[config.mk]
export PLATFORM = ihp-sg13g2
export DESIGN_NAME = digit_editor
export DESIGN_NICKNAME = d
export VERILOG_FILES = /design/src/rtl/digit_editor_pkg.sv /design/src/rtl/key_repeat.sv /design/src/rtl/digit_editor.sv
export SDC_FILE = /design/constraint.sdc
export NUM_CORES = 1
export LEC_CHECK = 0
export ABC_AREA = 0
export BUFFER_PORTS_ARGS = -buffer_cell sg13g2_buf_2
export CORE_UTILIZATION = 65
export DETAILED_ROUTE_END_ITERATION = 8
export PLACE_DENSITY = 0.88
export SLEW_MARGIN = 20
export SYNTH_ARGS = -nofsm -noshare
export SYNTH_HDL_FRONTEND = slang
export SYNTH_SLANG_ARGS = --single-unit
[constraint.sdc]
create_clock -name clk -period 2.6 [get_ports clk]
set_input_delay 0.52 -clock clk [delete_from_list [all_inputs] [get_ports clk]]
set_output_delay 0.52 -clock clk [all_outputs]
set_load 0.02 [all_outputs]
[src/rtl/digit_editor_pkg.sv]
// Shared types for the digit editor: digit nibble, action codes and key-repeat states.
package digit_editor_pkg;

  typedef logic [3:0] digit_t;

  typedef enum logic [2:0] {
    ACT_NONE,
    ACT_LOAD,
    ACT_LEFT,
    ACT_RIGHT,
    ACT_UP,
    ACT_DOWN
  } action_t;

  typedef enum logic [1:0] {
    KS_IDLE,
    KS_DELAY,
    KS_RATE
  } key_state_t;

  function automatic int unsigned max_u(input int unsigned a, input int unsigned b);
    return (a > b) ? a : b;
  endfunction

endpackage

[src/rtl/key_repeat.sv]
// Turns a held level into a one-cycle pulse on press, then after REPEAT_DELAY,
// then every REPEAT_RATE cycles until release.
module key_repeat
  import digit_editor_pkg::*;
#(
  parameter int unsigned REPEAT_DELAY = 25_000_000,
  parameter int unsigned REPEAT_RATE  = 5_000_000
) (
  input  logic clk,
  input  logic resetn,
  input  logic level,
  output logic pulse
);

  localparam int unsigned CW = $clog2(max_u(REPEAT_DELAY, REPEAT_RATE) + 1);

  key_state_t    state, state_nxt;
  logic [CW-1:0] cnt, cnt_nxt;
  logic          pulse_nxt;

  always_ff @(posedge clk or negedge resetn) begin
    if (!resetn) begin
      state <= KS_IDLE;
      cnt   <= '0;
      pulse <= 1'b0;
    end else begin
      state <= state_nxt;
      cnt   <= cnt_nxt;
      pulse <= pulse_nxt;
    end
  end

  // cnt counts edges since the last pulse; any release drops back to idle
  always_comb begin
    state_nxt = state;
    cnt_nxt   = cnt;
    pulse_nxt = 1'b0;
    case (state)
      KS_IDLE: begin
        cnt_nxt = '0;
        if (level) begin
          state_nxt = KS_DELAY;
          pulse_nxt = 1'b1;
        end
      end
      KS_DELAY: begin
        if (!level) begin
          state_nxt = KS_IDLE;
          cnt_nxt   = '0;
        end else if (cnt == CW'(REPEAT_DELAY - 1)) begin
          state_nxt = KS_RATE;
          cnt_nxt   = '0;
          pulse_nxt = 1'b1;
        end else begin
          cnt_nxt = cnt + CW'(1);
        end
      end
      KS_RATE: begin
        if (!level) begin
          state_nxt = KS_IDLE;
          cnt_nxt   = '0;
        end else if (cnt == CW'(REPEAT_RATE - 1)) begin
          cnt_nxt   = '0;
          pulse_nxt = 1'b1;
        end else begin
          cnt_nxt = cnt + CW'(1);
        end
      end
      default: begin
        state_nxt = KS_IDLE;
        cnt_nxt   = '0;
      end
    endcase
  end

endmodule

[src/rtl/digit_editor.sv]
// Button-driven multi-digit editor with cursor, wrap/carry arithmetic and load.
// Optional cursor blinking is enabled with `define DIGIT_EDITOR_BLINK_EN.
module digit_editor
  import digit_editor_pkg::*;
#(
  parameter int unsigned NUM_DIGITS   = 8,
  parameter int unsigned RADIX        = 10,
  parameter int unsigned CARRY        = 0,
  parameter int unsigned REPEAT_DELAY = 25_000_000,
  parameter int unsigned REPEAT_RATE  = 5_000_000,
  parameter int unsigned BLINK_HALF   = 12_500_000
) (
  input  logic                          clk,
  input  logic                          resetn,
  input  logic                          up,
  input  logic                          down,
  input  logic                          left,
  input  logic                          right,
  input  logic                          load,
  input  logic [4*NUM_DIGITS-1:0]       load_value,
  output digit_t [NUM_DIGITS-1:0]       digits,
  output logic [$clog2(NUM_DIGITS)-1:0] cursor,
  output logic [NUM_DIGITS-1:0]         points,
  output logic                          changed
);

  localparam int unsigned CURW = $clog2(NUM_DIGITS);
  localparam digit_t      TOP  = digit_t'(RADIX - 1);

  logic up_p, down_p, left_p, right_p;

  key_repeat #(.REPEAT_DELAY(REPEAT_DELAY), .REPEAT_RATE(REPEAT_RATE))
    u_key_up    (.clk(clk), .resetn(resetn), .level(up),    .pulse(up_p));
  key_repeat #(.REPEAT_DELAY(REPEAT_DELAY), .REPEAT_RATE(REPEAT_RATE))
    u_key_down  (.clk(clk), .resetn(resetn), .level(down),  .pulse(down_p));
  key_repeat #(.REPEAT_DELAY(REPEAT_DELAY), .REPEAT_RATE(REPEAT_RATE))
    u_key_left  (.clk(clk), .resetn(resetn), .level(left),  .pulse(left_p));
  key_repeat #(.REPEAT_DELAY(REPEAT_DELAY), .REPEAT_RATE(REPEAT_RATE))
    u_key_right (.clk(clk), .resetn(resetn), .level(right), .pulse(right_p));

  action_t                 act;
  digit_t [NUM_DIGITS-1:0] digits_nxt;
  logic [CURW-1:0]         cursor_nxt;
  logic [NUM_DIGITS-1:0]   points_nxt;
  logic                    carry;
  logic                    mark_on;

  // One action per cycle; lower-priority pulses in the same cycle are lost
  always_comb begin
    act        = ACT_NONE;
    digits_nxt = digits;
    cursor_nxt = cursor;
    carry      = 1'b0;
    if      (load)    act = ACT_LOAD;
    else if (left_p)  act = ACT_LEFT;
    else if (right_p) act = ACT_RIGHT;
    else if (up_p)    act = ACT_UP;
    else if (down_p)  act = ACT_DOWN;
    case (act)
      ACT_LOAD: begin
        for (int i = 0; i < int'(NUM_DIGITS); i++) begin
          digits_nxt[i] = ({1'b0, load_value[4*i +: 4]} >= 5'(RADIX)) ? TOP
                                                                       : load_value[4*i +: 4];
        end
      end
      ACT_LEFT:  cursor_nxt = (cursor == CURW'(NUM_DIGITS - 1)) ? '0 : cursor + CURW'(1);
      ACT_RIGHT: cursor_nxt = (cursor == '0) ? CURW'(NUM_DIGITS - 1) : cursor - CURW'(1);
      ACT_UP, ACT_DOWN: begin
        // carry is only ever set at or above the cursor, so lower digits stay put
        for (int i = 0; i < int'(NUM_DIGITS); i++) begin
          if (cursor == CURW'(i) || carry) begin
            if (act == ACT_UP) begin
              if (digits[i] == TOP) begin
                digits_nxt[i] = '0;
                carry         = (CARRY != 0);
              end else begin
                digits_nxt[i] = digits[i] + digit_t'(1);
                carry         = 1'b0;
              end
            end else begin
              if (digits[i] == '0) begin
                digits_nxt[i] = TOP;
                carry         = (CARRY != 0);
              end else begin
                digits_nxt[i] = digits[i] - digit_t'(1);
                carry         = 1'b0;
              end
            end
          end
        end
      end
      default: ;
    endcase
  end

`ifdef DIGIT_EDITOR_BLINK_EN
  localparam int unsigned BW = $clog2(BLINK_HALF + 1);

  logic [BW-1:0] blink_cnt, blink_cnt_nxt;
  logic          blink_on, blink_on_nxt;

  // Square wave for the cursor marker, restarted in the on phase at every move
  always_comb begin
    blink_cnt_nxt = blink_cnt + BW'(1);
    blink_on_nxt  = blink_on;
    if (act == ACT_LEFT || act == ACT_RIGHT) begin
      blink_cnt_nxt = '0;
      blink_on_nxt  = 1'b1;
    end else if (blink_cnt == BW'(BLINK_HALF - 1)) begin
      blink_cnt_nxt = '0;
      blink_on_nxt  = ~blink_on;
    end
  end

  always_ff @(posedge clk or negedge resetn) begin
    if (!resetn) begin
      blink_cnt <= '0;
      blink_on  <= 1'b1;
    end else begin
      blink_cnt <= blink_cnt_nxt;
      blink_on  <= blink_on_nxt;
    end
  end

  assign mark_on = blink_on_nxt;
`else
  logic unused_blink;
  assign unused_blink = |BLINK_HALF;
  assign mark_on      = 1'b1;
`endif

  assign points_nxt = mark_on ? (NUM_DIGITS'(1) << cursor_nxt) : '0;

  always_ff @(posedge clk or negedge resetn) begin
    if (!resetn) begin
      digits  <= '0;
      cursor  <= '0;
      points  <= NUM_DIGITS'(1);
      changed <= 1'b0;
    end else begin
      digits  <= digits_nxt;
      cursor  <= cursor_nxt;
      points  <= points_nxt;
      changed <= (digits_nxt != digits);
    end
  end

endmodule

==> out/qor.yml, run 1 <==
status: "finished with violations"
failing_checks: "fanout limit"
rr_endpoint: "changed"
timing.critical_path.from: "u_key_left.pulse"
r2r_start: "u_key_left.pulse"
postSynthNetCount: 1237
buffer_ports.inserted: 82
syn-mean-instance-area_um2: 14.6
share_of_yosys_cell_area_claimed_by_the_top_area_cell_type: 0.438
synth_top_cell_by_area: "dfrbpq_1"
die_w_um: 199
placedInstanceArea_um2: 18000
initial_core_utilization: 0.674
place_inst: 1260
reg2regPathDepth: 11
wire_length_of_the_first_global_routing_pass_um: 55700
antenna_violations_before_repair: 0
setup.worst_path.end: "changed"
cellPowerDensity_nw_per_um2: 365
max_cap_violations: 0
timing.hold.worst.class: "reg -> reg"
violation_count_after_the_first_detailed_route_iteration: 819
final_worst_path_period_share: 0.762
dominantRegCellSynth: "dfrbpq_1"
io-pin-count: 83
worst-path-max-fanout: 7
syn-cell-area_um2: 17500
power_leakage_nw: 522
total_power_mw: 7.14
ys_seq_area_frac: 0.438
totalNegativeSetupSlack_ps: 0
die_area_um2: 39600
finish.net_count: 1350
cp_required_ps: 2850
ys_top_cells_by_area: "dfrbpq_1 (44%), nor2_1 (7.2%), xnor2_1 (6.1%), o21ai_1 (4.9%), xor2_1 (4.6%)"
fp.coreArea_um2: 25900
root_buffer: "buf_8"
critPathArrivalTime_ps: 2230
gp_congestion: 0.505
hold_depth: 1
place_hpwl_um: 25200
worst_ir_drop_vdd_mv: 4.72
floorplan_row_count: 42
yosys_warnings: 1
worst_setup_hold_path_clk_slew_ps: 30
grt_start_max_net_pins: 17
worst_setup_path_start_kind: "flip-flop"
ant_nets: 0
instance_count_of_the_mapped_netlist: 1198
design_area_um2: 19600
cts_num_sinks: 156
cts.repair_timing.setup_buffer_count: 0
register_area_um2: 7640
achievable_clock_frequency_mhz: 505
drive_gt1_frac: 0.108
report.final.hold_viol_count: 0
firstDrtPassIters: 5
synthesis_to_layout_area_growth_pct: 12.1
cts_hold_buf: 0
finalClockSkew_ps: 21.5
grt_pass1_vias: 8682
tritoncts_clock_tree: "built"
count_of_antenna_diodes_in_the_layout: 0
routedWlPerCell_um: 26.4
reg2reg_setup_slack_ps: 620
h-tree-depth: 5
synth.top_cells.by_count: "nor2_1 (173), dfrbpq_1 (156), o21ai_1 (94)"
n_fill_cell: 1101
final_max_slew_viol_count: 0
drc: 0
cts-buffers-inserted: 49
grt_setup_unrepaired: "false"
floorplan.die.height_um: 199
ys_types: 30
fin_crit_ps: 1980
headroom_to_the_max_slew_limit: 0.828
worst-setup-path-type: "reg -> reg"
clk_latency_ps: 380
total_number_of_vias: 8957
fin_cells: 1313
max-clock-path-buffers: 3
tightestPinTransition_ps: 430
endpoint_kind: "flip-flop"
detail_route.wirelength_um: 34600
multi_input_area_um2: 8830
via_per_inst: 6.82
gr-usage-all-layers: 0.118
final-setup-viol-count: 0
ctsResizeCount: 0
number_of_tap_cells_inserted: 0
synthMostInstantiatedCell: "nor2_1"
grt-ovfl-total: 0
synth.ff_latch_count: 156
drv_fanout: 1
## sequential cells by signal, summed over array words and instances, names as in the netlist
register           count
u_key_down.state       2
u_key_left.state       2
points                 8
u_key_left.pulse       1
u_key_up.pulse         1
u_key_right.cnt       25
u_key_left.cnt        25
u_key_right.state      2
u_key_down.cnt        25
u_key_up.state         2
digits                32
cursor                 3
u_key_up.cnt          25
u_key_down.pulse       1
u_key_right.pulse      1
changed                1
## power breakdown
group          internal, mW  switching [mW]
clock network          1.83           0.817
logic                 0.338           0.625
registers              3.43          0.0969
total                  5.60            1.54
## per-layer routing
| metal | share of wire | vias up | track usage | wire length (um) |
|---|---|---|---|---|
| Metal2 | 0.51 | 4105 | 0.305 | 17800 |
| Metal5 | 0.0014 | - | 0 | 48 |
| Metal1 | - | 4386 | - | - |
| Metal3 | 0.42 | 454 | 0.174 | 14500 |
| Metal4 | 0.067 | 12 | 0.00515 | 2330 |
## critical path, stage by stage (launching register included)
cell and delay (ps):
dfrbpq_1 220, or2_1 190, buf_1 140, nor2_1 250, buf_2 210, buf_2 140
nor2_1 60, and2_1 80, o21ai_1 130, nand3b_1 110, nand4_1 130, or4_1 200
## through the flow
stage	setup slack (ps)	hold slack, ps	util
after floorplan	760	272	-
after global placement	509	288	0.696
after detailed placement	450	293	0.696
after CTS	710	306	0.755
after global routing	563	294	0.755
final	618	307	0.755
## final cells by class
cell class,instances,area share
Sequential cell,156,0.391
Inverter,43,0.0120
Timing Repair Buffer,161,0.0680
Multi-Input combinational cell,900,0.451
Clock inverter,4,0.00111
Clock buffer,49,0.0769
## layout by cell type, fill, tap and decap left out, drive strengths merged, types with 45 or more instances in the layout
master    n
nand3    56
o21ai    94
nand2    77
nor2    176
xor2     55
xnor2    73
nor3     50
a21oi    74
inv      47
nor2b    45
buf     210
dfrbpq  156
## worst min path at each step
stage,start,to,slack [ps]
detailed placement,u_key_left.state[0],u_key_left.state[0],290
CTS,u_key_up.state[0],u_key_up.state[0],310
global placement,u_key_down.state[0],u_key_down.state[0],290
floorplan,u_key_down.state[0],u_key_down.state[0],270
finish,u_key_up.state[0],u_key_up.state[0],310
global route,up,u_key_up.state[1],290
## cell families after synthesis
family | after synthesis | share of synthesized area
AND/OR/NAND/NOR | 567 | 0.285
AO/OA/AOI/OAI | 202 | 0.111
flip-flops | 156 | 0.438
buffers and inverters | 142 | 0.0564
XOR/XNOR | 128 | 0.106
multiplexers | 3 | 0.00312
Note: power is estimated with default switching activity, not from simulation.
==> run 2: changes to the inputs <==
--- a/config.mk
+++ b/config.mk
@@ -5,11 +5,11 @@
 export SDC_FILE = /design/constraint.sdc
 export NUM_CORES = 1
 export LEC_CHECK = 0
-export ABC_AREA = 0
+export ABC_AREA = 1
 export BUFFER_PORTS_ARGS = -buffer_cell sg13g2_buf_2
-export CORE_UTILIZATION = 65
+export CORE_UTILIZATION = 55
 export DETAILED_ROUTE_END_ITERATION = 8
-export PLACE_DENSITY = 0.88
+export PLACE_DENSITY = 0.79
 export SLEW_MARGIN = 20
 export SYNTH_ARGS = -nofsm -noshare
 export SYNTH_HDL_FRONTEND = slang
==> constraint.sdc (replaced) <==
create_clock -name clk -period 1.8 [get_ports clk]
set_input_delay 0.36 -clock clk [delete_from_list [all_inputs] [get_ports clk]]
set_output_delay 0.36 -clock clk [all_outputs]
set_load 0.02 [all_outputs]
==> run 2 against run 1 <==
Die area up 12%. Sequential cell count unchanged. Global-route usage down 1.7 points. Clock-buffer cell count unchanged. Total power up 52%. Routed wire length up 1.8%. Sequential share of layout area down 1.5 points. Cell count up 16%. Via count up 5.7%. The flow finishes with violations (fanout limit, setup timing). Non-clock buffer count up 95. Combinational power up 89%.
==> out/qor.yml, run 2 <==
status: "finished with violations"
failing_checks: "fanout limit, setup timing"
grt_setup_unrepaired: "true"
total_number_of_vias: 9466
cts-buffers-inserted: 49
io-pin-count: 83
worst_setup_slack_after_layout_ps: -12.3
flip_flop_count_of_the_largest_register_all_copies_and_words_added: 32
report.final.hold_viol_count: 0
routedWlPerCell_um: 23.1
global_route.peak_usage_layer: "Metal2"
wire_length_of_the_first_global_routing_pass_um: 53600
max-clock-path-buffers: 3
timing.hold.worst.class: "in -> reg"
synthesis_to_layout_area_growth_pct: 20.2
reg2reg_setup_slack_ps: -10
synthMostInstantiatedCell: "nor2_1"
instance_count_of_the_mapped_netlist: 1268
totalNegativeSetupSlack_ps: -24.8
synth.ff_latch_count: 156
global_route_track_usage_on_metal2: 0.260
fin_crit_ps: 1810
crit_family: "simple AND/OR/NAND/NOR gates"
number_of_tap_cells_inserted: 0
critPathArrivalTime_ps: 2060
final_max_slew_viol_count: 0
cellPowerDensity_nw_per_um2: 531
synth.top_cells.by_count: "nor2_1 (193), inv_1 (174), dfrbpq_1 (156)"
gr-usage-all-layers: 0.101
largest_reg_by_ff_count: "digits"
layout_commonest_cell: "nor2_1"
grt-ovfl-total: 0
buffer_ports.inserted: 82
postSynthNetCount: 1307
syn-mean-instance-area_um2: 13.4
worst-path-stages: 17
antenna_violations_before_repair: 0
setup.worst_path.end: "u_key_down.cnt[24]"
synth_top_cell_by_area: "dfrbpq_1"
metal4_usage: 0.00160
headroom_to_the_max_slew_limit: 0.852
share_of_yosys_cell_area_claimed_by_the_top_area_cell_type: 0.451
place_inst: 1416
dominantRegCellSynth: "dfrbpq_1"
timing.critical_path.slowest_cell_delay_ps: 190
ant_nets: 0
reg2regPathDepth: 17
die_w_um: 211
endpoint_kind: "flip-flop"
worst_ir_drop_vdd_mv: 18.1
yosys_warnings: 1
grt_pass1_vias: 8595
gp_congestion: 0.491
fp.coreArea_um2: 30500
hold_depth: 3
tritoncts_clock_tree: "built"
crit_top_cell: "nand2_2"
ys_top_cells_by_area: "dfrbpq_1 (45%), nor2_1 (8.3%), nand2_1 (6.6%), nor3_1 (6.4%), inv_1 (5.6%)"
design_area_um2: 20400
ys_seq_area_frac: 0.451
drc: 0
grt_start_max_net_pins: 17
worst_path_max_delay_cell: "dfrbpq_2"
violation_count_after_the_first_detailed_route_iteration: 708
tightestPinTransition_ps: 372
mostFrequentLayoutCells: "nor2_1 (181), inv_1 (174), buf_1 (154), dfrbpq_1 (148), nand2_1 (142)"
drv_fanout: 1
finalClockSkew_ps: 14.3
count_of_antenna_diodes_in_the_layout: 0
worst_setup_slack_after_placement_ps: -79.5
power_leakage_nw: 755
worst-path-max-fanout: 4
final-setup-viol-count: 3
die_area_um2: 44300
h-tree-depth: 5
count_of_buffering_cells_on_the_critical_path_with_inverters_included: 2
placedInstanceArea_um2: 18200
max_cap_violations: 0
detail_route.wirelength_um: 35300
hold_slack_ps: 195
floorplan_row_count: 46
final_worst_path_period_share: 1.01
via_per_inst: 6.21
timing.critical_path.from: "u_key_down.cnt[1]"
drive_gt1_frac: 0.157
initial_core_utilization: 0.557
ys_types: 28
fin_cells: 1525
routing_usage_on_metal3: 0.154
finish.net_count: 1562
floorplan.die.height_um: 211
cp_required_ps: 2050
worst-setup-path-type: "reg -> reg"
firstDrtPassIters: 5
clk_latency_ps: 370
worstPathCellList: "nand2_2 > nor2b_2 > nand2_2 > nor2b_2 > nand2_2 > nor2b_2 > nand2_2 > nor3_2 > nand4_1 > nor3_2 > nand3_1 > buf_4 > nor3_2 > buf_1 > nand3_1 > nand2_1 > nor2_1"
cts_num_sinks: 156
r2r_start: "u_key_down.cnt[1]"
achievable_clock_frequency_mhz: 552
rr_endpoint: "u_key_down.cnt[24]"
worst_setup_path_start_kind: "flip-flop"
root_buffer: "buf_8"
syn-cell-area_um2: 17000
worst_setup_hold_path_clk_slew_ps: 20
place_hpwl_um: 26200
==> run 2: changes by cell type after synthesis, moves of 20 or more <==
cell	delta
xnor2_1	-39
inv_1	+131
xor2_1	-55
nor2b_1	-31
buf_1	-39
nor3_1	+70
nand2_1	+77
nor2_1	+20
==> run 2: worst reg2reg max path, stage delays in order, from the launching register on <==
cell and delay (ps):
dfrbpq_2 190, nand2_2 60, nor2b_2 80, nand2_2 70, nor2b_2 80, nand2_2 60
nor2b_2 80, nand2_2 80, nor3_2 90, nand4_1 190, nor3_2 140, nand3_1 120
buf_4 110, nor3_2 120, buf_1 90, nand3_1 60, nand2_1 40, nor2_1 40
==> run 2: timing repair <==
action | in CTS | in global routing
setup buffers | 0 | 57
pin swaps | 0 | 38
hold buffers | 0 | 0
resized for setup | 2 | 53
endpoints found under the setup margin | 1 | 34
==> run 2: worst min path at each step <==
stage	startpoint	to	slack, ps
global route	up	u_key_up.state[0]	170
global placement	u_key_right.cnt[0]	u_key_right.cnt[0]	260
floorplan	u_key_right.cnt[0]	u_key_right.cnt[0]	250
finish	left	u_key_left.state[0]	190
CTS	left	u_key_left.state[0]	180
detailed placement	u_key_right.cnt[0]	u_key_right.cnt[0]	270
==> run 2: metal layers <==
layer / vias to the layer above / wire (um)
Metal4: 4 / 2020
Metal1: 4783 / -
Metal3: 415 / 14900
Metal2: 4264 / 18300
Metal5: - / 24
==> run 2: cell type report <==
type	instances	area, um^2
Fill cell	1481	10100
Multi-Input combinational cell	886	8110
Sequential cell	156	7660
Timing Repair Buffer	256	2130
Clock buffer	49	1500
Inverter	174	954
Clock inverter	4	21.8
==> run 2: where the power goes <==
| group | total (mW) | internal [mW] | switching [mW] |
|---|---|---|---|
| Clock | 3.81 | 2.64 | 1.17 |
| Combinational | 1.82 | 0.652 | 1.16 |
| Sequential | 5.20 | 5.01 | 0.186 |
==> run 2: stage by stage <==
stage / total power [mW] / utilization
3_3_place_gp: 6.91 / 0.598
6_report: 10.8 / 0.669
4_1_cts: 10.8 / 0.649
2_1_floorplan: 6.28 / -
3_5_place_dp: 6.93 / 0.598
5_1_grt: 11.2 / 0.669
==> run 2: cells by family (layout without fill, tap and decap cells) <==
group,after synthesis,count (layout),synth area share
compound gates,169,169,0.0937
xor+xnor,34,34,0.0291
buf+inv,226,483,0.0792
flops,156,156,0.451
simple gates,683,683,0.347
